Note: the PDK is modified. The flow below ran on ASAP7 with modified .lib files, in which the cells' delays, pin capacitances and power were randomly rescaled. The results are therefore not those of the original ASAP7. The other PDK files (.lef, .gds, wire RC) are unchanged.

<file path="src/rtl/ram_burst_rd_pkg.sv">
// Shared types, default widths and helpers for the RAM burst reader.
package ram_burst_rd_pkg;

    localparam int CAddrLen = 13;
    localparam int CDataLen = 128;
    localparam int CLenLen  = 16;

    typedef enum logic [1:0] {
        Idle  = 2'd0,
        Run   = 2'd1,
        Drain = 2'd2
    } state_e;

    // Smallest pointer width that can index a FIFO of the given depth (at least 1).
    function automatic int f_ptr_w(input int depth);
        int w;
        w = 1;
        while ((1 << w) < depth) begin
            w = w + 1;
        end
        return w;
    endfunction

endpackage

</file>
<file path="src/rtl/ram_burst_rd_if.sv">
// Request, RAM-port and stream signals of the burst reader; AAbort exists only
// when RAM_BURST_RD_ABORT_EN is defined.
interface ram_burst_rd_if #(
    parameter int CAddrLen = ram_burst_rd_pkg::CAddrLen,
    parameter int CDataLen = ram_burst_rd_pkg::CDataLen,
    parameter int CLenLen  = ram_burst_rd_pkg::CLenLen
);
    logic                AReqStart;
    logic [CAddrLen-1:0] AReqAddr;
    logic [CLenLen-1:0]  AReqLen;
    logic                ABusy;
    logic                ADone;
    logic [CAddrLen-1:0] ARamAddr;
    logic                ARamRdEn;
    logic [CDataLen-1:0] ARamMiso;
    logic [CDataLen-1:0] AStrData;
    logic                AStrVld;
    logic                AStrLast;
    logic                AStrRdy;
`ifdef RAM_BURST_RD_ABORT_EN
    logic                AAbort;

    modport master (
        input  AReqStart, AReqAddr, AReqLen, ARamMiso, AStrRdy, AAbort,
        output ABusy, ADone, ARamAddr, ARamRdEn, AStrData, AStrVld, AStrLast
    );
    modport slave (
        output AReqStart, AReqAddr, AReqLen, ARamMiso, AStrRdy, AAbort,
        input  ABusy, ADone, ARamAddr, ARamRdEn, AStrData, AStrVld, AStrLast
    );
`else
    modport master (
        input  AReqStart, AReqAddr, AReqLen, ARamMiso, AStrRdy,
        output ABusy, ADone, ARamAddr, ARamRdEn, AStrData, AStrVld, AStrLast
    );
    modport slave (
        output AReqStart, AReqAddr, AReqLen, ARamMiso, AStrRdy,
        input  ABusy, ADone, ARamAddr, ARamRdEn, AStrData, AStrVld, AStrLast
    );
`endif
endinterface

</file>
<file path="src/rtl/ram_burst_rd_fifo.sv">
// Synchronous FIFO holding {last, data} beats; flush empties it in one enabled cycle.
module ram_burst_rd_fifo import ram_burst_rd_pkg::*; #(
    parameter int CDepth = 4,
    parameter int CWidth = 129,
    localparam int PtrW  = f_ptr_w(CDepth)
) (
    input  logic              AClkH,
    input  logic              AResetHN,
    input  logic              AClkHEn,
    input  logic              flush,
    input  logic              wr_en,
    input  logic [CWidth-1:0] wr_data,
    input  logic              rd_en,
    output logic [CWidth-1:0] rd_data,
    output logic [PtrW:0]     count,
    output logic              empty,
    output logic              full
);
    logic [CWidth-1:0] mem_q [CDepth];
    logic [PtrW-1:0]   wr_ptr_q, wr_ptr_d, rd_ptr_q, rd_ptr_d;
    logic [PtrW:0]     count_q, count_d;
    logic              do_wr, do_rd;

    assign empty   = (count_q == '0);
    assign full    = (count_q == (PtrW+1)'(CDepth));
    assign count   = count_q;
    assign do_wr   = wr_en & ~full;
    assign do_rd   = rd_en & ~empty;
    // Idle output reads as zero so nothing stale leaks out after a flush.
    assign rd_data = empty ? '0 : mem_q[rd_ptr_q];

    // Pointer and occupancy next-state.
    always_comb begin
        wr_ptr_d = wr_ptr_q;
        rd_ptr_d = rd_ptr_q;
        count_d  = count_q;
        if (flush) begin
            wr_ptr_d = '0;
            rd_ptr_d = '0;
            count_d  = '0;
        end else begin
            if (do_wr) wr_ptr_d = wr_ptr_q + PtrW'(1);
            else       wr_ptr_d = wr_ptr_q;
            if (do_rd) rd_ptr_d = rd_ptr_q + PtrW'(1);
            else       rd_ptr_d = rd_ptr_q;
            if (do_wr && !do_rd)      count_d = count_q + (PtrW+1)'(1);
            else if (do_rd && !do_wr) count_d = count_q - (PtrW+1)'(1);
            else                      count_d = count_q;
        end
    end

    // Pointer and occupancy registers.
    always_ff @(posedge AClkH) begin
        if (!AResetHN) begin
            wr_ptr_q <= '0;
            rd_ptr_q <= '0;
            count_q  <= '0;
        end else if (AClkHEn) begin
            wr_ptr_q <= wr_ptr_d;
            rd_ptr_q <= rd_ptr_d;
            count_q  <= count_d;
        end
    end

    // Storage array.
    always_ff @(posedge AClkH) begin
        if (AClkHEn && do_wr && !flush) begin
            mem_q[wr_ptr_q] <= wr_data;
        end
    end

endmodule

</file>
<file path="src/rtl/ram_burst_rd.sv">
// Burst read initiator: sequential RAM reads with credit flow control into a
// valid/ready stream. Optional abort input under RAM_BURST_RD_ABORT_EN.
module ram_burst_rd #(
    parameter int CAddrLen   = ram_burst_rd_pkg::CAddrLen,
    parameter int CDataLen   = ram_burst_rd_pkg::CDataLen,
    parameter int CLenLen    = ram_burst_rd_pkg::CLenLen,
    parameter int CFifoDepth = 4
) (
    input  logic           AClkH,
    input  logic           AResetHN,
    input  logic           AClkHEn,
    ram_burst_rd_if.master bus
);
    import ram_burst_rd_pkg::*;

    localparam int PtrW = f_ptr_w(CFifoDepth);

    state_e              state_q, state_d;
    logic [CAddrLen-1:0] addr_q, addr_d;
    logic [CAddrLen-1:0] ram_addr_q, ram_addr_d;
    logic [CLenLen-1:0]  remaining_q, remaining_d;
    logic                inflight_q, inflight_d;
    logic                inflight_last_q, inflight_last_d;
    logic                done_q, done_d;

    logic                issue, pop, abort, credit_ok;
    logic                fifo_empty, fifo_full;
    logic [PtrW:0]       fifo_count;
    logic [CDataLen:0]   fifo_rd_data;

`ifdef RAM_BURST_RD_ABORT_EN
    assign abort = bus.AAbort & (state_q != Idle);
`else
    assign abort = 1'b0;
`endif

    // A FIFO slot is reserved for every read still travelling through the RAM.
    assign credit_ok = (int'(fifo_count) + int'(inflight_q)) < CFifoDepth;
    assign issue     = (state_q == Run) & (remaining_q != '0) & AClkHEn
                     & credit_ok & ~fifo_full & ~abort;
    assign pop       = ~fifo_empty & bus.AStrRdy & AClkHEn;

    ram_burst_rd_fifo #(
        .CDepth (CFifoDepth),
        .CWidth (CDataLen + 1)
    ) u_fifo (
        .AClkH    (AClkH),
        .AResetHN (AResetHN),
        .AClkHEn  (AClkHEn),
        .flush    (abort),
        .wr_en    (inflight_q),
        .wr_data  ({inflight_last_q, bus.ARamMiso}),
        .rd_en    (pop),
        .rd_data  (fifo_rd_data),
        .count    (fifo_count),
        .empty    (fifo_empty),
        .full     (fifo_full)
    );

    // Burst FSM next-state, address/length bookkeeping and done pulse.
    always_comb begin
        state_d         = state_q;
        addr_d          = addr_q;
        ram_addr_d      = ram_addr_q;
        remaining_d     = remaining_q;
        inflight_d      = issue;
        inflight_last_d = issue & (remaining_q == CLenLen'(1));
        done_d          = 1'b0;
        case (state_q)
            Idle: begin
                if (bus.AReqStart && (bus.AReqLen != '0)) begin
                    state_d     = Run;
                    addr_d      = bus.AReqAddr;
                    remaining_d = bus.AReqLen;
                end else if (bus.AReqStart) begin
                    done_d = 1'b1;
                end else begin
                    state_d = Idle;
                end
            end
            Run: begin
                if (issue) begin
                    ram_addr_d  = addr_q;
                    addr_d      = addr_q + CAddrLen'(1);
                    remaining_d = remaining_q - CLenLen'(1);
                    if (remaining_q == CLenLen'(1)) state_d = Drain;
                    else                            state_d = Run;
                end else begin
                    state_d = Run;
                end
            end
            Drain: begin
                // The last-flagged beat is by construction the final word in flight.
                if (pop && fifo_rd_data[CDataLen]) begin
                    state_d = Idle;
                    done_d  = 1'b1;
                end else begin
                    state_d = Drain;
                end
            end
            default: begin
                state_d = Idle;
            end
        endcase
        if (abort) begin
            state_d         = Idle;
            remaining_d     = '0;
            inflight_d      = 1'b0;
            inflight_last_d = 1'b0;
            done_d          = 1'b1;
        end else begin
            done_d = done_d;
        end
    end

    // State registers; everything freezes while the clock enable is low.
    always_ff @(posedge AClkH) begin
        if (!AResetHN) begin
            state_q         <= Idle;
            addr_q          <= '0;
            ram_addr_q      <= '0;
            remaining_q     <= '0;
            inflight_q      <= 1'b0;
            inflight_last_q <= 1'b0;
            done_q          <= 1'b0;
        end else if (AClkHEn) begin
            state_q         <= state_d;
            addr_q          <= addr_d;
            ram_addr_q      <= ram_addr_d;
            remaining_q     <= remaining_d;
            inflight_q      <= inflight_d;
            inflight_last_q <= inflight_last_d;
            done_q          <= done_d;
        end
    end

    assign bus.ABusy    = (state_q != Idle);
    assign bus.ADone    = done_q;
    assign bus.ARamRdEn = issue;
    // Address holds the last issued word when idle so RAM output stays meaningful.
    assign bus.ARamAddr = issue ? addr_q : ram_addr_q;
    assign bus.AStrVld  = ~fifo_empty;
    assign bus.AStrData = fifo_rd_data[CDataLen-1:0];
    assign bus.AStrLast = fifo_rd_data[CDataLen];

endmodule
</file>
<file path="src/flat_wrapper.sv">
// flat-port wrapper written by rule: the top's interface ports become plain ports
module ram_burst_rd_flat import ram_burst_rd_pkg::*;
#(
    parameter int CAddrLen   = ram_burst_rd_pkg::CAddrLen,
    parameter int CDataLen   = ram_burst_rd_pkg::CDataLen,
    parameter int CLenLen    = ram_burst_rd_pkg::CLenLen,
    parameter int CFifoDepth = 4
)
  (AClkH, AResetHN, AClkHEn, bus_AReqStart, bus_AReqAddr, bus_AReqLen, bus_ARamMiso, bus_AStrRdy, bus_ABusy, bus_ADone, bus_ARamAddr, bus_ARamRdEn, bus_AStrData, bus_AStrVld, bus_AStrLast);
  ram_burst_rd_if #(.CAddrLen(CAddrLen), .CDataLen(CDataLen), .CLenLen(CLenLen)) bus_i ();
  input  logic AClkH;
  input  logic AResetHN;
  input  logic AClkHEn;
  input wire logic [$bits(bus_i.AReqStart)-1:0] bus_AReqStart;
  input wire logic [$bits(bus_i.AReqAddr)-1:0] bus_AReqAddr;
  input wire logic [$bits(bus_i.AReqLen)-1:0] bus_AReqLen;
  input wire logic [$bits(bus_i.ARamMiso)-1:0] bus_ARamMiso;
  input wire logic [$bits(bus_i.AStrRdy)-1:0] bus_AStrRdy;
  output wire logic [$bits(bus_i.ABusy)-1:0] bus_ABusy;
  output wire logic [$bits(bus_i.ADone)-1:0] bus_ADone;
  output wire logic [$bits(bus_i.ARamAddr)-1:0] bus_ARamAddr;
  output wire logic [$bits(bus_i.ARamRdEn)-1:0] bus_ARamRdEn;
  output wire logic [$bits(bus_i.AStrData)-1:0] bus_AStrData;
  output wire logic [$bits(bus_i.AStrVld)-1:0] bus_AStrVld;
  output wire logic [$bits(bus_i.AStrLast)-1:0] bus_AStrLast;
  assign bus_i.AReqStart = bus_AReqStart;
  assign bus_i.AReqAddr = bus_AReqAddr;
  assign bus_i.AReqLen = bus_AReqLen;
  assign bus_i.ARamMiso = bus_ARamMiso;
  assign bus_i.AStrRdy = bus_AStrRdy;
  assign bus_ABusy = bus_i.ABusy;
  assign bus_ADone = bus_i.ADone;
  assign bus_ARamAddr = bus_i.ARamAddr;
  assign bus_ARamRdEn = bus_i.ARamRdEn;
  assign bus_AStrData = bus_i.AStrData;
  assign bus_AStrVld = bus_i.AStrVld;
  assign bus_AStrLast = bus_i.AStrLast;
  ram_burst_rd #(.CAddrLen(CAddrLen), .CDataLen(CDataLen), .CLenLen(CLenLen), .CFifoDepth(CFifoDepth)) u_core (.AClkH(AClkH), .AResetHN(AResetHN), .AClkHEn(AClkHEn), .bus(bus_i));
endmodule
</file>
<file path="config.mk">
export PLATFORM = asap7
export DESIGN_NAME = ram_burst_rd_flat
export DESIGN_NICKNAME = d
export VERILOG_FILES = /design/src/rtl/ram_burst_rd_pkg.sv /design/src/rtl/ram_burst_rd_if.sv /design/src/rtl/ram_burst_rd_fifo.sv /design/src/rtl/ram_burst_rd.sv /design/src/flat_wrapper.sv
export SDC_FILE = /design/constraint.sdc
export NUM_CORES = 1
export LEC_CHECK = 0
export ABC_AREA = 1
export BUFFER_PORTS_ARGS = -buffer_cell BUFx2_ASAP7_75t_R
export CORE_MARGIN = 0.5
export CORE_UTILIZATION = 35
export CORNER = TC
export CTS_BUF_LIST = BUFx2_ASAP7_75t_R
export CTS_CLUSTER_DIAMETER = 8
export CTS_CLUSTER_SIZE = 25
export DETAILED_ROUTE_END_ITERATION = 10
export PLACE_DENSITY = 0.61
export SLEW_MARGIN = 25
export SYNTH_ARGS = -nofsm -noshare
export SYNTH_HDL_FRONTEND = slang
export SYNTH_SLANG_ARGS = --single-unit
export TC_NLDM_LIB_FILES = /design/modified/asap7sc7p5t_AO_RVT_TT_nldm_211120.lib /design/modified/asap7sc7p5t_INVBUF_RVT_TT_nldm_220122.lib /design/modified/asap7sc7p5t_OA_RVT_TT_nldm_211120.lib /design/modified/asap7sc7p5t_SIMPLE_RVT_TT_nldm_211120.lib /design/modified/asap7sc7p5t_SEQ_RVT_TT_nldm_220123.lib
</file>
<file path="constraint.sdc">
# times in ps, capacitances in fF
create_clock -name AClkH -period 1075 [get_ports AClkH]
set_clock_uncertainty 15 [all_clocks]
set_input_delay 161.25 -clock AClkH [delete_from_list [all_inputs] [get_ports AClkH]]
set_output_delay 161.25 -clock AClkH [all_outputs]
set_load 1 [all_outputs]
</file>
<file path="asap7_excerpts/config.mk">
# Some lines of asap7/config.mk
# A value set with ?= is a default, which the design's own settings replace.
export DONT_USE_CELLS          = *x1p*_ASAP7* *xp*_ASAP7*
export DONT_USE_CELLS          += SDF* ICG*
export PLACE_DENSITY ?= 0.60
export MIN_ROUTING_LAYER       ?= M2
export MIN_CLK_ROUTING_LAYER   ?= M4
export MAX_ROUTING_LAYER       ?= M7
</file>
<file path="asap7_excerpts/tech.lef">
# Some lines of asap7/lef/asap7_tech_1x_201209.lef
LAYER M1
  TYPE ROUTING ;
  DIRECTION VERTICAL ;
  PITCH 0.036 ;
  WIDTH 0.018 ;
END M1
LAYER M2
  TYPE ROUTING ;
  DIRECTION HORIZONTAL ;
  WIDTH 0.018 ;
  PITCH 0.045 0.036 ;
END M2
LAYER M3
  TYPE ROUTING ;
  DIRECTION VERTICAL ;
  PITCH 0.036 ;
  WIDTH 0.018 ;
END M3
LAYER M4
  TYPE ROUTING ;
  DIRECTION HORIZONTAL ;
  PITCH 0.048 ;
  WIDTH 0.024 ;
END M4
LAYER M5
  TYPE ROUTING ;
  DIRECTION VERTICAL ;
  PITCH 0.048 ;
  WIDTH 0.024 ;
END M5
LAYER M6
  TYPE ROUTING ;
  DIRECTION HORIZONTAL ;
  PITCH 0.064 ;
  WIDTH 0.032 ;
END M6
LAYER M7
  TYPE ROUTING ;
  DIRECTION VERTICAL ;
  PITCH 0.064 ;
  WIDTH 0.032 ;
  TYPE ROUTING ;
  DIRECTION VERTICAL ;
END M7
# Some lines of asap7/lef/asap7sc7p5t_28_R_1x_220121a.lef
SITE asap7sc7p5t
  CLASS CORE ;
  SIZE 0.054 BY 0.270 ;
END asap7sc7p5t
</file>
<file path="asap7_excerpts/setRC.tcl">
# Some lines of asap7/setRC.tcl
# kohm/um and fF/um, for estimates until the routed wires are extracted.
set_layer_rc -layer M2 -resistance 4.62311E-02 -capacitance 1.84542E-01
set_layer_rc -layer M3 -resistance 3.63251E-02 -capacitance 1.53955E-01
set_layer_rc -layer M4 -resistance 2.03083E-02 -capacitance 1.89434E-01
set_layer_rc -layer M5 -resistance 1.93005E-02 -capacitance 1.71593E-01
set_layer_rc -layer M6 -resistance 1.18619E-02 -capacitance 1.76146E-01
set_layer_rc -layer M7 -resistance 1.25311E-02 -capacitance 1.47030E-01
set_wire_rc -signal -resistance 3.23151E-02 -capacitance 1.73323E-01
set_wire_rc -clock -resistance 5.13971E-02 -capacitance 1.44549E-01
</file>
<file path="asap7_excerpts/modified/cells.lib">
/* modified .lib (not the original values) */
/* Excerpt of the modified library that the flow read. Cells: for some kinds of gate, the type with
   the most instances after synthesis (run 1). Some cells of the worst setup path after layout (run
   1) are included. Delay tables are given for some arcs of that path, cut to the rows and columns
   near its slews and loads. Where several tables fit an arc's edges, the slowest sets its delay;
   tables that set no delay on this path are left out. The other tables are samples, cut to their
   first index points. All files have the units and conditions of the first. Other cells, attributes
   and tables are omitted. */
/* /design/modified/asap7sc7p5t_AO_RVT_TT_nldm_211120.lib (modified) */
library (asap7sc7p5t_AO_RVT_TT_nldm_211120) {
  delay_model : table_lookup;
  capacitive_load_unit (1,ff);
  leakage_power_unit : "1pW";
  time_unit : "1ps";
  voltage_unit : "1V";
  input_threshold_pct_fall : 50;
  input_threshold_pct_rise : 50;
  nom_voltage : 0.7;
  output_threshold_pct_fall : 50;
  output_threshold_pct_rise : 50;
  slew_lower_threshold_pct_fall : 10;
  slew_lower_threshold_pct_rise : 10;
  slew_upper_threshold_pct_fall : 90;
  slew_upper_threshold_pct_rise : 90;
  lu_table_template (delay_template_7x7_x1) {
    variable_1 : input_net_transition;
    variable_2 : total_output_net_capacitance;
  }
  cell (AO21x1_ASAP7_75t_R) {
    area : 0.08748;
    leakage_power () {
      value : 124.973;
    }
    pin (Y) {
      direction : output;
      function : "(A1 * A2) + (B)";
      max_capacitance : 46.08;
      timing () {
        related_pin : "A2";
        timing_sense : positive_unate;
        timing_type : combinational;
        cell_fall (delay_template_7x7_x1) {
          index_1 ("40, 80, 160");
          index_2 ("1.44, 2.88, 5.76");
          values ( \
            "43.0416, 50.4383, 63.7242", \
            "52.5825, 60.0786, 73.6324", \
            "65.8817, 73.6031, 87.2487" \
          );
        }
      }
    }
    pin (A1) {
      direction : input;
      capacitance : 0.656109;
    }
    pin (A2) {
      direction : input;
      capacitance : 0.672624;
    }
    pin (B) {
      direction : input;
      capacitance : 0.67347;
    }
  }
  cell (AOI21x1_ASAP7_75t_R) {
    area : 0.11664;
    pin (Y) {
      direction : output;
      function : "(!A1 * !B) + (!A2 * !B)";
      max_capacitance : 23.04;
      timing () {
        related_pin : "B";
        timing_sense : negative_unate;
        timing_type : combinational;
        when : "(A1 * !A2)";
        cell_rise (delay_template_7x7_x1) {
          index_1 ("10, 20, 40");
          index_2 ("0.36, 0.72");
          values ( \
            "14.1174, 16.1031", \
            "17.9156, 20.3864", \
            "23.0675, 26.2629" \
          );
        }
      }
    }
    pin (A1) {
      direction : input;
      capacitance : 1.31277;
    }
    pin (A2) {
      direction : input;
      capacitance : 1.13668;
    }
    pin (B) {
      direction : input;
      capacitance : 1.33856;
    }
  }
}
/* /design/modified/asap7sc7p5t_INVBUF_RVT_TT_nldm_220122.lib (modified) */
library (asap7sc7p5t_INVBUF_RVT_TT_nldm_211120) {
  lu_table_template (delay_template_7x7_x1) {
    variable_1 : input_net_transition;
    variable_2 : total_output_net_capacitance;
  }
  cell (BUFx16f_ASAP7_75t_R) {
    area : 0.32076;
    pin (Y) {
      direction : output;
      function : "A";
      max_capacitance : 737.28;
      timing () {
        related_pin : "A";
        timing_sense : positive_unate;
        timing_type : combinational;
        cell_fall (delay_template_7x7_x1) {
          index_1 ("20, 40, 80");
          index_2 ("11.52, 23.04, 46.08, 92.16");
          values ( \
            "27.6125, 31.2701, 37.5191, 48.9159", \
            "34.7207, 38.4358, 44.7037, 56.0418", \
            "44.8681, 48.8478, 55.3283, 66.8375" \
          );
        }
      }
    }
    pin (A) {
      direction : input;
      capacitance : 2.01401;
    }
  }
  cell (BUFx2_ASAP7_75t_R) {
    area : 0.0729;
    leakage_power () {
      value : 155.526;
    }
    pin (Y) {
      direction : output;
      function : "A";
      max_capacitance : 92.16;
      timing () {
        related_pin : "A";
        timing_sense : positive_unate;
        timing_type : combinational;
        cell_rise (delay_template_7x7_x1) {
          index_1 ("10, 20, 40");
          index_2 ("1.44, 2.88");
          values ( \
            "20.0745, 23.5567", \
            "23.5402, 27.0459", \
            "29.2868, 32.9024" \
          );
        }
      }
    }
    pin (A) {
      direction : input;
      capacitance : 0.45948;
    }
  }
  cell (BUFx6f_ASAP7_75t_R) {
    area : 0.1458;
    pin (Y) {
      direction : output;
      function : "A";
      max_capacitance : 184.32;
      timing () {
        related_pin : "A";
        timing_sense : positive_unate;
        timing_type : combinational;
        cell_fall (delay_template_7x7_x1) {
          index_1 ("10, 20, 40");
          index_2 ("11.52, 23.04");
          values ( \
            "25.1258, 32.2506", \
            "28.8815, 35.9893", \
            "35.5111, 42.6772" \
          );
        }
      }
    }
    pin (A) {
      direction : input;
      capacitance : 1.03447;
    }
  }
  cell (INVx1_ASAP7_75t_R) {
    area : 0.04374;
    leakage_power () {
      value : 78.7846;
    }
    pin (Y) {
      direction : output;
      function : "!A";
      max_capacitance : 46.08;
      timing () {
        related_pin : "A";
        timing_sense : negative_unate;
        timing_type : combinational;
        cell_rise (delay_template_7x7_x1) {
          index_1 ("5, 10, 20");
          index_2 ("0.72, 1.44, 2.88");
          values ( \
            "10.0154, 14.2698, 22.5845", \
            "12.6141, 16.8431, 25.1037", \
            "16.8101, 22.1395, 30.6887" \
          );
        }
      }
    }
    pin (A) {
      direction : input;
      capacitance : 0.52074;
    }
  }
}
/* /design/modified/asap7sc7p5t_OA_RVT_TT_nldm_211120.lib (modified) */
library (asap7sc7p5t_OA_RVT_TT_nldm_211120) {
  lu_table_template (delay_template_7x7_x1) {
    variable_1 : input_net_transition;
    variable_2 : total_output_net_capacitance;
  }
  power_lut_template (power_template_7x7_x1) {
    variable_1 : input_transition_time;
    variable_2 : total_output_net_capacitance;
  }
  cell (OA21x2_ASAP7_75t_R) {
    area : 0.10206;
    leakage_power () {
      value : 359.2;
    }
    pin (Y) {
      direction : output;
      function : "(A1 * B) + (A2 * B)";
      max_capacitance : 92.16;
      timing () {
        related_pin : "A1";
        timing_sense : positive_unate;
        timing_type : combinational;
        cell_rise (delay_template_7x7_x1) {
          index_1 ("20, 40");
          index_2 ("1.44, 2.88");
          values ( \
            "22.4919, 25.6409", \
            "27.336, 30.5531" \
          );
        }
      }
      internal_power () {
        related_pin : "B";
        when : "(!A1 * A2)";
        rise_power (power_template_7x7_x1) {
          index_1 ("5, 10");
          index_2 ("1.44, 2.88, 5.76");
          values ( \
            "0.19566, 0.205116, 0.214709", \
            "0.191489, 0.200659, 0.210498" \
          );
        }
      }
    }
    pin (A1) {
      direction : input;
      capacitance : 0.560231;
    }
    pin (A2) {
      direction : input;
      capacitance : 0.59074;
    }
    pin (B) {
      direction : input;
      capacitance : 0.578381;
    }
  }
}
/* /design/modified/asap7sc7p5t_SIMPLE_RVT_TT_nldm_211120.lib (modified) */
library (asap7sc7p5t_SIMPLE_RVT_TT_nldm_211120) {
  lu_table_template (delay_template_7x7_x1) {
    variable_1 : input_net_transition;
    variable_2 : total_output_net_capacitance;
  }
  power_lut_template (power_template_7x7_x1) {
    variable_1 : input_transition_time;
    variable_2 : total_output_net_capacitance;
  }
  cell (AND3x1_ASAP7_75t_R) {
    area : 0.08748;
    leakage_power () {
      value : 99.7524;
    }
    pin (Y) {
      direction : output;
      function : "(A * B * C)";
      max_capacitance : 46.08;
      timing () {
        related_pin : "A";
        timing_sense : positive_unate;
        timing_type : combinational;
        cell_rise (delay_template_7x7_x1) {
          index_1 ("5, 10");
          index_2 ("0.72, 1.44");
          values ( \
            "31.7596, 37.2441", \
            "33.6386, 39.1916" \
          );
        }
      }
    }
    pin (A) {
      direction : input;
      capacitance : 0.666423;
    }
    pin (B) {
      direction : input;
      capacitance : 0.624907;
    }
    pin (C) {
      direction : input;
      capacitance : 0.624088;
    }
  }
  cell (FAx1_ASAP7_75t_R) {
    area : 0.20412;
    leakage_power () {
      value : 460.45;
    }
    pin (CON) {
      direction : output;
      function : "(!A * !B) + (!A * !CI) + (!B * !CI)";
      max_capacitance : 46.08;
      timing () {
        related_pin : "A";
        timing_sense : negative_unate;
        timing_type : combinational;
        cell_rise (delay_template_7x7_x1) {
          index_1 ("5, 10, 20");
          index_2 ("0.72, 1.44, 2.88");
          values ( \
            "24.8695, 32.1649, 46.6758", \
            "26.9411, 34.306, 48.7992", \
            "30.6478, 38.0036, 52.5545" \
          );
        }
      }
    }
    pin (SN) {
      direction : output;
      function : "(A * B * !CI) + (A * !B * CI) + (!A * B * CI) + (!A * !B * !CI)";
      max_capacitance : 46.08;
    }
    pin (A) {
      direction : input;
      capacitance : 1.66253;
    }
    pin (B) {
      direction : input;
      capacitance : 1.81701;
    }
    pin (CI) {
      direction : input;
      capacitance : 1.35996;
    }
  }
  cell (NAND2x1_ASAP7_75t_R) {
    area : 0.08748;
    leakage_power () {
      value : 114.957;
    }
    pin (Y) {
      direction : output;
      function : "(!A) + (!B)";
      max_capacitance : 46.08;
      timing () {
        related_pin : "A";
        timing_sense : negative_unate;
        timing_type : combinational;
        cell_rise (delay_template_7x7_x1) {
          index_1 ("5, 10");
          index_2 ("0.72, 1.44, 2.88");
          values ( \
            "13.4902, 17.3437, 24.8596", \
            "15.7203, 19.7002, 27.1911" \
          );
        }
      }
      internal_power () {
        related_pin : "B";
        rise_power (power_template_7x7_x1) {
          index_1 ("5, 10");
          index_2 ("0.72, 1.44, 2.88");
          values ( \
            "0.298598, 0.310476, 0.320097", \
            "0.286851, 0.296157, 0.306922" \
          );
        }
      }
    }
    pin (A) {
      direction : input;
      capacitance : 0.960478;
    }
    pin (B) {
      direction : input;
      capacitance : 0.960621;
    }
  }
  cell (NOR2x1_ASAP7_75t_R) {
    area : 0.08748;
    leakage_power () {
      value : 86.1659;
    }
    pin (Y) {
      direction : output;
      function : "(!A * !B)";
      max_capacitance : 46.08;
      timing () {
        related_pin : "A";
        timing_sense : negative_unate;
        timing_type : combinational;
        cell_rise (delay_template_7x7_x1) {
          index_1 ("5, 10, 20");
          index_2 ("0.72, 1.44");
          values ( \
            "11.965, 15.582", \
            "13.9035, 17.549", \
            "16.9811, 21.0377" \
          );
        }
      }
    }
    pin (A) {
      direction : input;
      capacitance : 0.971319;
    }
    pin (B) {
      direction : input;
      capacitance : 0.986665;
    }
  }
  cell (OR3x1_ASAP7_75t_R) {
    area : 0.08748;
    leakage_power () {
      value : 141.265;
    }
    pin (Y) {
      direction : output;
      function : "(A) + (B) + (C)";
      max_capacitance : 46.08;
      timing () {
        related_pin : "A";
        timing_sense : positive_unate;
        timing_type : combinational;
        cell_rise (delay_template_7x7_x1) {
          index_1 ("5, 10");
          index_2 ("0.72, 1.44");
          values ( \
            "13.1717, 16.2013", \
            "14.8306, 17.8546" \
          );
        }
      }
    }
    pin (A) {
      direction : input;
      capacitance : 0.621084;
    }
    pin (B) {
      direction : input;
      capacitance : 0.580715;
    }
    pin (C) {
      direction : input;
      capacitance : 0.581015;
    }
  }
  cell (XOR2x2_ASAP7_75t_R) {
    area : 0.16038;
    leakage_power () {
      value : 349.371;
    }
    pin (Y) {
      direction : output;
      function : "(A * !B) + (!A * B)";
      max_capacitance : 92.16;
      timing () {
        related_pin : "A";
        timing_sense : positive_unate;
        timing_type : combinational;
        when : "!B";
        cell_rise (delay_template_7x7_x1) {
          index_1 ("5, 10, 20");
          index_2 ("1.44, 2.88, 5.76");
          values ( \
            "20.3816, 23.8383, 29.7624", \
            "21.449, 24.9032, 30.8273", \
            "23.428, 26.8662, 32.7696" \
          );
        }
      }
    }
    pin (A) {
      direction : input;
      capacitance : 0.773503;
    }
    pin (B) {
      direction : input;
      capacitance : 0.816506;
    }
  }
}
/* /design/modified/asap7sc7p5t_SEQ_RVT_TT_nldm_220123.lib (modified) */
library (asap7sc7p5t_SEQ_RVT_TT_nldm_220123) {
  lu_table_template (delay_template_7x7) {
    variable_1 : input_net_transition;
    variable_2 : total_output_net_capacitance;
  }
  power_lut_template (passive_power_template_7x1) {
    variable_1 : input_transition_time;
  }
  cell (DFFHQNx1_ASAP7_75t_R) {
    area : 0.2916;
    leakage_power () {
      value : 452.582;
    }
    pin (QN) {
      direction : output;
      function : "IQN";
      max_capacitance : 46.08;
    }
    pin (CLK) {
      direction : input;
      capacitance : 0.450999;
      internal_power () {
        when : "(!D * !QN)";
        fall_power (passive_power_template_7x1) {
          index_1 ("5, 10");
          values ( \
            "0.912401, 0.906944" \
          );
        }
      }
    }
    pin (D) {
      direction : input;
      capacitance : 0.530881;
    }
    ff (IQN,IQNN) {
      clocked_on : "CLK";
      next_state : "!D";
    }
  }
  cell (DFFHQNx3_ASAP7_75t_R) {
    area : 0.32076;
    pin (QN) {
      direction : output;
      function : "IQN";
      max_capacitance : 92.16;
      timing () {
        related_pin : "CLK";
        timing_sense : non_unate;
        timing_type : rising_edge;
        cell_fall (delay_template_7x7) {
          index_1 ("40, 80");
          index_2 ("5.76, 11.52, 23.04");
          values ( \
            "97.2474, 110.198, 129.398", \
            "105.758, 118.702, 137.955" \
          );
        }
      }
    }
    pin (CLK) {
      direction : input;
      capacitance : 0.451499;
    }
    pin (D) {
      direction : input;
      capacitance : 0.530746;
    }
    ff (IQN,IQNN) {
      clocked_on : "CLK";
      next_state : "!D";
    }
  }
}
</file>
Results with the modified .lib:
Word level (Yosys, flattened, before mapping) --
Memory sizes are Yosys's and may differ from the RTL's. A register that Yosys moved wholly into a read port is not among the register bits. Index checks and enable logic that the tools add are counted.
Storage, ports and cells: memories 1, RAM bits 516, logic and storage cells 83, bits in registers 54
Memory list:
- u_core.u_fifo.mem_q | words 4, width 129, rd ports 1, clocked after Yosys merged registers in 1, write ports 1, line ram_burst_rd_fifo.sv:19 | logic [CWidth-1:0] mem_q [CDepth];
Cells by class: equal/unequal tests 8, add/sub/neg operators 7, magnitude comparators 1, muxes and demuxes 24, reduce and logical (&&, ||, !) cells 21, bitwise gates (word level) 11
Operator list (number):
- $mux W129 | 1
- $mux W13 | 3
- $lt A32 B4 Y1 const B | 1
- $mux W16 | 2
- $pmux W16 S2 | 1
- $reduce_bool A16 Y1 | 2
- $pmux W13 S2 | 1
- $eq A16 B1 Y1 const B | 1
- $sub A16 B1 Y16 const B | 1
- $mux W2 | 7
- $add A13 B1 Y13 const B | 1
- $reduce_and A2 Y1 | 5
- $and A1 B1 Y1 | 9
- $reduce_and A4 Y1 | 2
- $mux W3 | 2
- $pmux W2 S3 | 1
- $reduce_bool A2 Y1 | 3
- $logic_and A1 B1 Y1 | 5
- $mux W1 | 5
- $add A2 B1 Y2 const B | 2
- $add A3 B1 Y4 | 1
- $ne A2 B1 Y1 const B | 2
- $add A3 B1 Y3 const B | 1
- $eq A3 B3 Y1 const B | 1
- 10 further kinds | 12

Longest topological paths before layout --
Gate-level depths: netlist (run 1).
depth in word-level cells 9, depth in mapped cells 11, gate-level depth less buffers 11

Cells and area by module --
A second synthesis (run 1) with hierarchy kept.
Unflattened totals: cell total of the unflattened synthesis 3626, area, all modules 435.023 um^2
Modules (own cells, without submodules):
- ram_burst_rd_fifo | area an instance 382.040 um^2, cells an instance 3183, times used 1, sequential area each 153.090 um^2
- ram_burst_rd | area an instance 52.984 um^2, cells an instance 443, times used 1, sequential area each 13.705 um^2

Worst setup path before layout (run 1) --
OpenSTA, ideal clock, no wires.
kind input port to output port, from input port AClkHEn, to output port bus_ARamAddr[10], path slack 520.5 ps, arrival 378.2 ps, required time 898.8 ps, path buffers 3, stages on the path 8, path through BUFx2 -> INVx2 -> OR3x1 -> NOR2x1 -> OA21x2 -> BUFx4f -> BUFx6f -> AO21x1
On the way: word-level cells in the longest chain between the ends 4
RTL lines:
- start, declared | line flat_wrapper.sv:13 | input logic AClkHEn;
- $and A1 B1 Y1 | line ram_burst_rd.sv:39 | assign issue = (state_q == Run) & (remaining_q != '0) & AClkHEn
- $and A1 B1 Y1 (2 in series) | line ram_burst_rd.sv:40 | & credit_ok & ~fifo_full & ~abort;
- via bus_ARamRdEn | line flat_wrapper.sv:22 | output wire logic [$bits(bus_i.ARamRdEn)-1:0] bus_ARamRdEn;
- $mux W13
- end, declared | line flat_wrapper.sv:21 | output wire logic [$bits(bus_i.ARamAddr)-1:0] bus_ARamAddr;
The timed path passes the listed nets, and every way through them passes these cells.

The excerpt's cells in the synthesized netlist (run 1) --
Cells by type:
- OA21x2 | number 681, area of all instances 69.503 um^2
- DFFHQNx1 | number 572, area of all instances 166.795 um^2
- NAND2x1 | number 566, area of all instances 49.514 um^2
- INVx1 | number 228, area of all instances 9.973 um^2
- BUFx2 | number 203, area of all instances 14.799 um^2
- AO21x1 | number 166, area of all instances 14.522 um^2
- OR3x1 | number 150, area of all instances 13.122 um^2
- AOI21x1 | number 131, area of all instances 15.280 um^2
- NOR2x1 | number 50, area of all instances 4.374 um^2
- XOR2x2 | number 9, area of all instances 1.443 um^2
- AND3x1 | number 7, area of all instances 0.612 um^2
- BUFx6f | number 3, area of all instances 0.437 um^2
- FAx1 | number 1, area of all instances 0.204 um^2
- types not in the excerpt (18) | number 265, area of all instances 30.166 um^2
- all cells | number 3032, area of all instances 390.744 um^2

Cell delays on the worst setup path of the routed design (run 1) --
With extracted wires. A load is pins plus wire; the timer also models wire resistance, so a delay can differ from the table's value at that load.
Start of the path: kind flip-flop to output port, launch clock arrival 130.4 ps
Arcs:
- DFFHQNx3 | arc CLK -> QN, edges rise -> fall, wire delay to the input 0.0 ps, input transition 66.2 ps, fanout 9, load capacitance 13.71 fF, arc delay 117.9 ps
- BUFx16f | arc A -> Y, edges fall -> fall, wire delay to the input 4.6 ps, input transition 68.3 ps, fanout 30, load capacitance 27.87 fF, arc delay 43.9 ps
- BUFx6f | arc A -> Y, edges fall -> fall, wire delay to the input 1.5 ps, input transition 25.6 ps, fanout 24, load capacitance 21.68 fF, arc delay 33.8 ps
- BUFx16f | arc A -> Y, edges fall -> fall, wire delay to the input 0.5 ps, input transition 35.9 ps, fanout 46, load capacitance 42.08 fF, arc delay 36.1 ps
- BUFx16f | arc A -> Y, edges fall -> fall, wire delay to the input 14.2 ps, input transition 54.9 ps, fanout 53, load capacitance 46.98 fF, arc delay 40.5 ps
- AO21x1 | arc A2 -> Y, edges fall -> fall, wire delay to the input 24.3 ps, input transition 82.4 ps, fanout 1, load capacitance 1.62 fF, arc delay 53.9 ps
- AOI21x1 | arc B -> Y, edges fall -> rise, wire delay to the input 0.2 ps, input transition 24.1 ps, fanout 1, load capacitance 0.62 fF, arc delay 20.8 ps
- OA21x2 | arc A1 -> Y, edges rise -> rise, wire delay to the input 0.0 ps, input transition 36.4 ps, fanout 1, load capacitance 0.84 fF, arc delay 25.1 ps
- BUFx2 | arc A -> Y, edges rise -> rise, wire delay to the input 0.1 ps, input transition 11.9 ps, fanout 1, load capacitance 1.24 fF, arc delay 20.2 ps
End of the path: arrival 568.1 ps, required time 898.7 ps, path slack 330.7 ps

Results with the modified .lib:
==> results.md, run 1 <==
- The flip-flop and latch area is around 170 µm².
- The flow ran to the end, and the final reports show no timing, DRC or antenna violations.
- The final critical delay including setup and external delays is approximately 740 ps.
- The leakage component of the power is 707 nW.
- Dividing the detail-routed via count by the number of cells gives 7.34.
- The buffer type at the clock tree root is BUFx2.
- The count of final max-slew check failures is 0.
- The startpoint kind of the worst setup timing path is a register.
- The power density normalized to cell area is around 4700 mW/mm².
- After the first detailed-routing iteration, the DRC count stood at ~470.
- The H-tree level count is 2.
- The category of the worst setup path capture point is a primary output.
- The sequential element share of the synthesized area is 0.427.
- The vertical die dimension is between 30 and 40 µm.
- Of the cells placed in the final design, the portion with a size suffix greater than 1 is 0.422.
- The initial standard-cell utilization of the core is 0.353.
- The number of setup buffers added after CTS is 0.
- In this run the cell area of the synthesized design comes to 391 µm².
- The depth of the most critical reg-to-reg path is 11.
- After technology mapping, the gate count stands at around 3k.
- The internal reg-to-reg setup slack is roughly 500 ps.
- The first global-routing pass estimated 12.9 mm of wire.
- The worst hold path was traced through 2 stages.
- The worst-skew pair later-pin latency is between 100 and 150 ps.
- Wires add up to roughly 8.5 mm.
- In this run the worst path has a maximum fanout of 53.
- The detail route stage leaves a number of antenna-violating nets equal to 0.
- The deepest clock path buffer count is 3.
- The number of endpoints failing setup at the final stage is 0.
- The largest area contributor in the netlist is DFFHQNx1.
- The detailed-routed wire length on M3 is a little under 4 mm.
- The kind of path behind the tightest hold check is input pin to register.
- The number of endpoints with negative hold slack in the final report is 0.
- The number of nets in the layout is 3,461.
- The start of the worst register-to-register path is u_core.u_fifo.count[0].
- The number of buffers added to fix hold violations after cts is 60.
- Synthesis instantiated 31 different standard cells from the library.
- The data required time at the worst endpoint is about 900 ps.
- The total number of yosys warnings is 1.
- The post-synthesis to final-layout area growth is 10.7%.
- At the end of routability-driven placement, the weighted congestion stood at 0.537.
- The cell row count is 123.
- The vias after detailed routing is between 20k and 30k.
- The clock transition at the registers of the reported paths is roughly 67 ps.
- The critical path is of the register to primary output type.
- The count of maximum capacitance violations is 0.
- The routed design uses 650 µm of M4 wire.
- The endpoint identified for the worst register-to-register timing path is u_core.u_fifo.mem_q[0][112].
- Counting every sink on the clock net gives about 570.
- The estimated wirelength of the detail-placed design is 5.17 mm.
- The clock tree from TritonCTS is built.
- Counting every net in the synthesized netlist gives roughly 3.2k.
- The signal arrival time at the worst endpoint is approximately 570 ps.
- The core outline area is 0.00111 mm².
- Synthesis inferred ~570 register bits.
- The via count of the first global-routing pass is roughly 24k.
- The chip width is ~34 µm.
- Counting the fill cells in the layout gives 5,411.
- The most used flip-flop cell after synthesis is DFFHQNx1.
- The leftover overflow at the end of global routing is 0.
- In the global route stage, overall resource usage came out at 0.0842.
- After synthesis, the share of flip-flops with an asynchronous set or reset is 0.
- Port buffering added approximately 310 buffers.
- The launch instance of the worst min-delay path is bus_ARamMiso[20].
- The final routed wire length divided by cell count is between 2 and 2.5 µm.
- After routing the design area is between 400 and 500 µm².
- The number of cells upsized or downsized after cts is 0.
- Setup repair after global routing left no endpoint under its margin.
- Yosys attributes the largest share of cell area to DFFHQNx1 (43%), OA21x2 (18%), NAND2x1 (13%).
- The pin count of the biggest net entering global routing is about 120.
- At the pin with the least slew margin, the transition time is between 200 and 250 ps.
- The number of buffers created by CTS is 43.
- The detailed router put a total of ~3.8 mm of wire on M2.
- The first detailed-routing pass ran for 4 iterations.
- The die footprint is about 0.0012 mm².
- After routing, the total negative slack on setup checks comes to 0 ps.
- The post-route clock period utilization is 0.692.
- The total placed instance area is 408 µm².
- The multi-input logic area is around 190 µm².
- The share of synthesized area in the top cell type comes to 0.427.
- The average cell area after synthesis is between 0.1 and 0.15 µm².
- The number of antenna diodes in the final layout is 0.
- Derived from the worst setup path, the maximum achievable clock frequency is approximately 1300 MHz.
- The worst-case vdd ir drop is 1.67 mV.
- The boundary pin count is ~300.
- For hold timing, the worst endpoint is u_core.u_fifo.mem_q[2][20].
- Measured against its own limit, the worst slew margin works out to 0.224.
- The remaining design rule violation count is 0.
## layer usage
layer	vias up	track usage	part of all wire
M6	0	0	0
M5	2	0.0178	0.026
M3	1086	0.156	0.45
M4	213	0.0248	0.076
M7	-	0	0
M1	10700	-	-
M2	14700	0.214	0.44
## worst max-delay path by stage
stage	cells past startpoint	start	end	slack (ps)
floorplan	8	AClkHEn	bus_ARamAddr[10]	521
global placement	5	register	bus_AStrData[123]	366
detailed placement	6	register	bus_AStrData[105]	373
CTS	6	register	bus_AStrData[105]	204
global route	8	register	bus_AStrData[48]	295
finish	8	register	bus_AStrData[50]	331
## cells in the final DEF (no fill, tap or decap), drive strengths merged, types with 2 or more instances in the layout
cell type / instances
AND2: 3
OA21: 681
NOR2: 53
OR4: 2
AOI21: 131
OA31: 3
XNOR2: 2
OR2: 6
INV: 248
CKINVDC: 18
AO21: 166
OAI21: 53
XOR2: 9
BUF: 515
OA211: 136
OA22: 2
DFFHQN: 572
AND3: 7
OR3: 150
NAND2: 568
OAI22: 5
## metrics by stage
step | hold WS, ps | utilization | power, mW | setup slack (ps) | cells
2_1_floorplan | 37.0 | - | 1.66 | 521 | 3032
3_3_place_gp | 38.8 | 0.367 | 1.73 | 366 | 3429
3_5_place_dp | 39.0 | 0.368 | 1.73 | 373 | 3431
4_1_cts | 0.111 | 0.382 | 2.03 | 204 | 3571
5_1_grt | 0.450 | 0.390 | 2.09 | 295 | 3641
6_report | 28.3 | 0.390 | 2.03 | 331 | 3641
## logic make-up after synthesis
family | count (synthesis) | synth area share
xor+xnor | 11 | 0.00451
simple gates | 790 | 0.178
fa+ha+maj | 1 | 0.000522
compound gates | 1178 | 0.315
flops | 572 | 0.427
buf+inv | 480 | 0.0748
## worst max-delay path, cell delays in order (launching register included)
cell and delay (ps):
DFFHQNx3 118, BUFx16f 44, BUFx6f 34, BUFx16f 36, BUFx16f 40, AO21x1 54, AOI21x1 21, OA21x2 25
BUFx2 20
## state kept, by name, summed over array words and instances, names as in the netlist, named ones only
| name | flops |
|---|---|
| u_core.u_fifo.count | 3 |
| u_core.u_fifo.wr_ptr_q | 2 |
| u_core.bus.ADone | 1 |
| u_core.u_fifo.mem_q | 516 |
| u_core.state_q | 2 |
| u_core.addr_q | 13 |
| u_core.inflight_q | 1 |
| u_core.remaining_q | 16 |
| u_core.u_fifo.rd_ptr_q | 2 |
| u_core.inflight_last_q | 1 |
| u_core.ram_addr_q | 13 |
## Yosys cell counts (3+ instances only)
cell type and count:
AND2x2 3, AND3x1 7, AO21x1 166, AOI21x1 131, BUFx2 203, BUFx3 41
BUFx6f 3, DFFHQNx1 572, INVx1 228, NAND2x1 566, NOR2x1 50, NOR2x2 3
OA211x2 136, OA21x2 681, OA31x2 3, OAI21x1 53, OAI22x1 5, OR2x2 6
OR3x1 150, XOR2x2 9
## layout make-up
cell class / count / share of cell area
Clock buffer: 45 / 0.00759
Timing Repair Buffer: 470 / 0.0923
Inverter: 231 / 0.0237
Multi-Input combinational cell: 1980 / 0.450
Clock inverter: 35 / 0.0194
Tap cell: 308 / 0.0208
Sequential cell: 572 / 0.386
## where the power goes
group / leakage, nW / switching, mW / total, mW / internal, mW
Clock: 14.3 / 0.244 / 0.333 / 0.0888
Sequential: 249 / 0.0544 / 1.25 / 1.20
Combinational: 444 / 0.168 / 0.443 / 0.274
Total: 707 / 0.467 / 2.03 / 1.56
No activity file was read; power rests on OpenSTA's default activity.
==> run 2: changes to the inputs <==
Clock period 1075 ps to 770 ps, I/O delays scaled along.
Results with the modified .lib:
==> run 2 against run 1 <==
  * Power increased by 41%
  * Combinational power increased by 51%
  * Non-clock buffer count increased by 437
  * Largest cell class unchanged
  * Largest power group unchanged
  * Critical path type unchanged
  * Die area unchanged
==> results.md, run 2 (synthesized netlist as in run 1, its figures left out) <==
- The final wirelength is 9.01 mm (+5.8%).
- The core outline area is 0.00111 mm² (unchanged).
- The via count of the first global-routing pass was 26.1k (+11%).
- The summed area of non-filler cells in the final layout is 460 µm² (+6.4%).
- The worst hold-check slack is 24.4 ps (-3.95 ps).
- The clock network fraction of design power is 0.155 (-0.009).
- The worst-case headroom to the max-slew limit is 0.284 (+0.0597).
- The overall power is 2.86 mW (+41%).
- The count of maximum capacitance violations is 0 (unchanged).
- The portion of total power attributed to combinational logic is 0.234 (+0.016).
- The number of buffers created by CTS came to 44 (+2.3%).
- The sequential cell fraction of total power is 0.611 (-0.006).
- The cell row count was 123 (unchanged).
- The remaining antenna violation count was 0 (unchanged).
- The weighted congestion at the end of routability-driven global placement is 0.538 (+0.24%).
- The internal power was 2.21 mW (+41%).
- Clock tree synthesis selected as its root buffer the cell BUFx2.
- STA classifies the critical path startpoint as a register.
- TritonCTS built the clock tree.
- The remaining design rule violation count is 0 (unchanged).
- The number of optimization iterations in the first detailed-route pass is 5 (+1).
- The library cell used most frequently in the layout, excluding fill and tap cells, is BUFx2.
- The hold path depth is 5 (+3).
- Setup repair after global routing left no endpoint under its margin.
- The final routed wire length divided by cell count came to 2.21 µm (-5.6%).
- The signal arrival time at the worst endpoint is 545 ps (-23 ps).
- The count of final max-slew check failures is 0 (unchanged).
- The power density normalized to cell area is 6210 mW/mm² (+32%).
- The register with the most flip-flops is u_core.u_fifo.mem_q.
- The number of nets in the layout came to 3,899 (+13%).
- The H-tree level count is 2 (unchanged).
- The classification of the worst setup path is register to primary output.
- The aggregate global-route resource usage was 0.0894 (+0.00517).
- The vertical die dimension is 34.4 µm (unchanged).
- In the layout the commonest cells are BUFx2 (890), OA21x2 (681), DFFHQNx1 (570), NAND2x1 (566), INVx1 (226).
- The port buffer count is 307 (unchanged).
- The count of antenna diodes in the layout was 0 (unchanged).
- The leakage component of the power came to 735 nW (+4.0%).
- The estimated wirelength of the detail-placed design came to 5.45 mm (+5.3%).
- The peak clock frequency supported by timing is approximately 1500 MHz.
- Of the available clock period, the critical path in the final layout requires 0.877.
- The share of layout cells above drive strength 1 is 0.489 (+0.0673).
- The leftover overflow at the end of global routing is 0 (unchanged).
- The total placed instance area came to 411 µm² (+0.72%).
- The number of endpoints failing setup at the final stage is 0 (unchanged).
- The clock transition at the registers of the reported paths is 64 ps (-3 ps).
- The post-route setup TNS was 0 ps (unchanged).
- The largest driver fanout on the critical path is 43 (-19%).
- The die footprint is 0.00118 mm² (unchanged).
- The number of violations reported at the end of detailed-routing iteration 0 is 591 (+26%).
- The via density per instance is 7.09 (-3.4%).
- The launch instance of the worst min-delay path is bus_AReqAddr[9].
- The worst setup path is captured at a primary output.
- The initial standard-cell utilization of the core is 0.353 (unchanged).
- The switching fraction of total power is 0.228 (-0.00223).
- The internal reg-to-reg setup slack is 224 ps (-276 ps).
- The worst-case vdd ir drop is 2.32 mV (+39%).
- The TritonCTS sink count is 572 (unchanged).
- The data required time at the worst endpoint is 640 ps (-259 ps).
- The net switching power is 0.651 mW (+40%).
- The area growth from synthesis to layout is 17.8%.
- The depth of the most critical reg-to-reg path is 9 (-2).
- The startpoint identified for the worst register-to-register timing path is u_core.remaining_q[0].
- The worst hold path endpoint is u_core.addr_q[9].
- The number of flip-flops under the largest register name is 516 (unchanged).
- The number of endpoints with negative hold slack in the final report came to 0 (unchanged).
- The largest registers in the layout are u_core.u_fifo.mem_q x516, u_core.remaining_q x16.
- The wire length of the first global-routing pass is 13.8 mm (+6.9%).
- The number of cells upsized or downsized after cts is 0 (unchanged).
- The deepest clock path buffer count came to 3 (unchanged).
- The chip width came to 34.4 µm (unchanged).
- The worst-skew pair later-pin latency is 131 ps (about the same).
- The pin count of the biggest net entering global routing is 87 (-29%).
- The run finished with clean final reports.
- The vias after detailed routing is 28.9k (+8.2%).
- The end of the worst register-to-register path is u_core.addr_q[10].
- The boundary pin count is 308 (unchanged).
- The slew at the pin with the worst max-slew slack was 229 ps (-19.1 ps).
- The worst path needs a little under 700 ps of the cycle, external delays included.
- The min-delay analysis places its worst path in the category input pin to register.
==> run 2: what timing repair did <==
| item | 4_1_cts | 5_1_grt |
|---|---|---|
| endpoints found under the hold margin | 533 | 198 |
| hold buffers | 451 | 85 |
| setup buffers | 0 | 0 |
==> run 2: through the flow <==
stage	std cells	worst slack, ps	utilization
final	4080	94.4	0.415
after global routing	4080	58.4	0.415
after CTS	3995	78.9	0.410
after detailed placement	3462	203	0.370
after global placement	3456	206	0.370
after floorplan	3032	307	-
==> run 2: final cells by class <==
cell class | count | area [µm²]
inverter | 231 | 10.2
sequential | 572 | 167
multi-input combinational | 1980 | 195
tap | 308 | 8.98
fill | 5505 | 648
timing repair buffer | 907 | 68.9
clock inverter | 35 | 7.03
clock buffer | 47 | 3.43
==> run 2: worst max-delay path by stage <==
| stage | cells after the start | start | slack, ps | endpoint |
|---|---|---|---|---|
| floorplan | 8 | AClkHEn | 307 | bus_ARamAddr[10] |
| global placement | 10 | AClkHEn | 206 | u_core.addr_q[3] |
| detailed placement | 10 | AClkHEn | 203 | u_core.addr_q[4] |
| CTS | 5 | register | 79 | bus_AStrData[7] |
| global route | 5 | register | 58 | bus_AStrData[57] |
| finish | 5 | register | 94 | bus_AStrData[52] |
==> run 2: power by group through the flow <==
| stage | combinational, mW | sequential, mW | clock (mW) |
|---|---|---|---|
| 6_report | 0.669 | 1.75 | 0.443 |
| 5_1_grt | 0.702 | 1.76 | 0.479 |
| 4_1_cts | 0.662 | 1.75 | 0.453 |
| 3_5_place_dp | 0.607 | 1.81 | 0 |
| 3_3_place_gp | 0.606 | 1.81 | 0 |
| 2_1_floorplan | 0.514 | 1.80 | 0 |
==> run 2: per-layer routing <==
| layer | vias up | track usage | wire length, µm |
|---|---|---|---|
| M4 | 214 | 0.0232 | 711 |
| M2 | 16000 | 0.224 | 3850 |
| M5 | 0 | 0.0136 | 186 |
| M7 | - | 0 | 0 |
| M6 | 0 | 0 | 0 |
| M3 | 1199 | 0.176 | 4260 |
| M1 | 11500 | - | - |
==> run 2: worst max-delay path, stage by stage, from the launching register on <==
cell	delay, ps
DFFHQNx3	137
INVx4	97
BUFx6f	66
AOI21x1	30
OA21x2	26
BUFx2	20
==> run 3: changes to the inputs <==
--- a/constraint.sdc
+++ b/constraint.sdc
@@ -4,3 +4,3 @@
 set_input_delay 115.5 -clock AClkH [delete_from_list [all_inputs] [get_ports AClkH]]
 set_output_delay 115.5 -clock AClkH [all_outputs]
-set_load 1 [all_outputs]
+set_load 2 [all_outputs]
Results with the modified .lib:
==> run 3 against run 2 <==
  * Via count is essentially flat
  * Clock power grew 4.5%
  * Power grew 1.3%
  * Global-route usage shrank 0.14 points
  * Core utilization grew 0.24 points
  * Cell count grew 0.42%
  * Routed wire length shrank 1.3%
  * Sequential share of layout area shrank 0.20 points
  * Die area is the same
  * Fmax grew 0.37%
  * Critical path type unchanged
  * Largest power group unchanged
  * Highest routed layer unchanged
==> results.md, run 3 (synthesized netlist as in run 1, its figures left out) <==
- The remaining antenna violation count is 0 (unchanged).
- The library cells used most frequently in the layout, excluding fill and tap cells, are BUFx2 (914), OA21x2 (681), DFFHQNx1 (570), NAND2x1 (566), INVx1 (226).
- The via count of the first global-routing pass was 26.0k (-0.44%).
- The final routed wire length divided by cell count is 2.17 µm (-1.7%).
- The boundary pin count was 308 (unchanged).
- The sequential cell fraction of total power is 0.603 (-0.008).
- The number of optimization iterations in the first detailed-route pass came to 4 (-1).
- The switching fraction of total power came to 0.233 (+0.00553).
- The number of endpoints failing setup at the final stage is 0 (unchanged).
- The peak clock frequency supported by timing is 1490 MHz (+0.37%).
- The core outline area is 0.00111 mm² (unchanged).
- The number of violations reported at the end of detailed-routing iteration 0 came to 511 (-14%).
- The classification of the worst setup path is register to primary output.
- The cell row count came to 123 (unchanged).
- The weighted congestion at the end of routability-driven global placement came to 0.534 (-0.78%).
- The slew at the pin with the worst max-slew slack is 285 ps (+55.6 ps).
- The count of buffers added by post-CTS timing repair for setup is 0 (unchanged).
- The aggregate global-route resource usage is 0.0880 (-0.00139).
- The share of layout cells above drive strength 1 is 0.491 (+0.00229).
- The remaining design rule violation count is 0 (unchanged).
- The portion of total power attributed to combinational logic was 0.237 (+0.003).
- The TritonCTS sink count is 572 (unchanged).
- The largest driver fanout on the critical path is 87 (+100%).
- The die footprint is 0.00118 mm² (unchanged).
- The signal arrival time at the worst endpoint is 543 ps (-2 ps).
- The most common cell after layout, fill and taps aside is BUFx2.
- TritonCTS built the clock tree.
- The post-route setup TNS is 0 ps (unchanged).
- The vias after detailed routing came to 28.9k (-0.0069%).
- The data required time at the worst endpoint is 640 ps (about the same).
- The buffer type at the clock tree root is BUFx2.
- The H-tree level count came to 2 (unchanged).
- The worst-case headroom to the max-slew limit is 0.110 (-0.174).
- The number of nets in the layout was 3,917 (+0.46%).
- The hold path depth is 6 (+1).
- The worst hold-check slack came to 20.7 ps (-3.69 ps).
- The total placed instance area came to 409 µm² (-0.41%).
- The post-route clock period utilization was 0.874 (-0.00322).
- The post-synthesis to final-layout area growth is 18.4%.
- The estimated wirelength of the detail-placed design is 5.27 mm (-3.2%).
- The chip width is 34.4 µm (unchanged).
- The number of buffers created by CTS is 44 (unchanged).
- The worst-case vdd ir drop is 2.36 mV (+2.0%).
- The overall power is 2.89 mW (+1.3%).
- The internal reg-to-reg setup slack is 211 ps (-13 ps).
- The summed area of non-filler cells in the final layout is 463 µm² (+0.57%).
- The leftover overflow at the end of global routing is 0 (unchanged).
- The leakage component of the power is 738 nW (+0.39%).
- The count of final max-slew check failures came to 0 (unchanged).
- The depth of the most critical reg-to-reg path is 10 (+1).
- The power density normalized to cell area is 6260 mW/mm² (+0.70%).
- The largest registers in the layout are u_core.u_fifo.mem_q x516, u_core.remaining_q x16.
- The wire length on M2 is 3.79 mm (-1.6%).
- The run finished with clean final reports.
- The deepest clock path buffer count is 3 (unchanged).
- Setup repair after global routing left no endpoint under its margin.
- u_core.u_fifo.mem_q holds more flip-flops than any other register.
- The worst-skew pair later-pin latency is 131 ps (about the same).
- The internal power is 2.22 mW (+0.55%).
- The final critical delay including setup and external delays came to 673 ps (-2.48 ps).
- The startpoint kind of the worst setup timing path is a register.
- The pin count of the biggest net entering global routing came to 100 (+15%).
- The via density per instance is 7.06 (-0.42%).
- The clock transition at the registers of the reported paths is 64 ps (about the same).
- The port buffer count is 307 (unchanged).
- The count of maximum capacitance violations is 0 (unchanged).
- The wire length of the first global-routing pass is 13.6 mm (-1.4%).
- The number of flip-flops under the largest register name is 516 (unchanged).
- The number of endpoints with negative hold slack in the final report is 0 (unchanged).
- The initial standard-cell utilization of the core is 0.353 (unchanged).
- The vertical die dimension was 34.4 µm (unchanged).
- The final wirelength is 8.90 mm (-1.3%).
- The category of the worst setup path capture point is a primary output.
- The share of the core filled with cells is 0.418 (+0.00235).
- The wire length on M4 is 724 µm (+1.8%).
- The kind of path behind the tightest hold check is input pin to register.
- The net switching power is 0.676 mW (+3.7%).
- The clock network fraction of design power is 0.160 (+0.005).
- The count of antenna diodes in the layout is 0 (unchanged).
- The detailed-routed wire length on M3 is 4.19 mm (-1.7%).
==> run 3: power groups by stage <==
stage	combinational [mW]	sequential, mW	clock, mW
finish	0.686	1.75	0.463
global route	0.719	1.75	0.499
CTS	0.679	1.75	0.472
detailed placement	0.620	1.81	0
global placement	0.619	1.81	0
floorplan	0.528	1.80	0
==> run 3: final cells by class <==
cell class,instances,area (µm²)
multi-input cells,1980,195
clock inverters,36,8.35
well taps,308,8.98
fillers,5501,646
repair buffers,925,70.3
flip-flops and latches,572,167
inverters,231,10.2
clock buffers,45,3.28
==> run 3: path summary, 6_finish.rpt <==
kind | startpoint | end
max | register | bus_AStrData[73]
min | bus_AReqAddr[12] | u_core.addr_q[12]
max reg2reg | u_core.u_fifo.count[0] | u_core.u_fifo.mem_q[1][91]
min reg2reg | u_core.u_fifo.mem_q[3][128] | u_core.u_fifo.mem_q[3][128]
==> run 3: worst max-delay path: stages, from the launching register on <==
cell and delay [ps]:
DFFHQNx3 124, BUFx6f 50, AO21x1 78, AOI21x1 22, OA21x2 26, BUFx2 22
==> run 3: layer usage <==
| layer | share of wire | track usage | vias to the layer above |
|---|---|---|---|
| M7 | 0 | 0 | - |
| M2 | 0.43 | 0.218 | 15900 |
| M6 | 0 | 0 | 0 |
| M3 | 0.47 | 0.172 | 1222 |
| M1 | - | - | 11600 |
| M4 | 0.081 | 0.0234 | 223 |
| M5 | 0.021 | 0.0153 | 0 |
==> run 3: stage by stage <==
step | setup slack, ps | cells
floorplan | 300 | 3032
global placement | 206 | 3450
detailed placement | 202 | 3450
CTS | 95.5 | 4006
global route | 66.0 | 4097
finish | 96.9 | 4097
==> run 3: what timing repair did <==
| action | in CTS | in global routing |
|---|---|---|
| resized for setup | 0 | 0 |
| endpoints found under the setup margin | 0 | 0 |
| endpoints found under the hold margin | 538 | 175 |
| hold buffers | 475 | 87 |
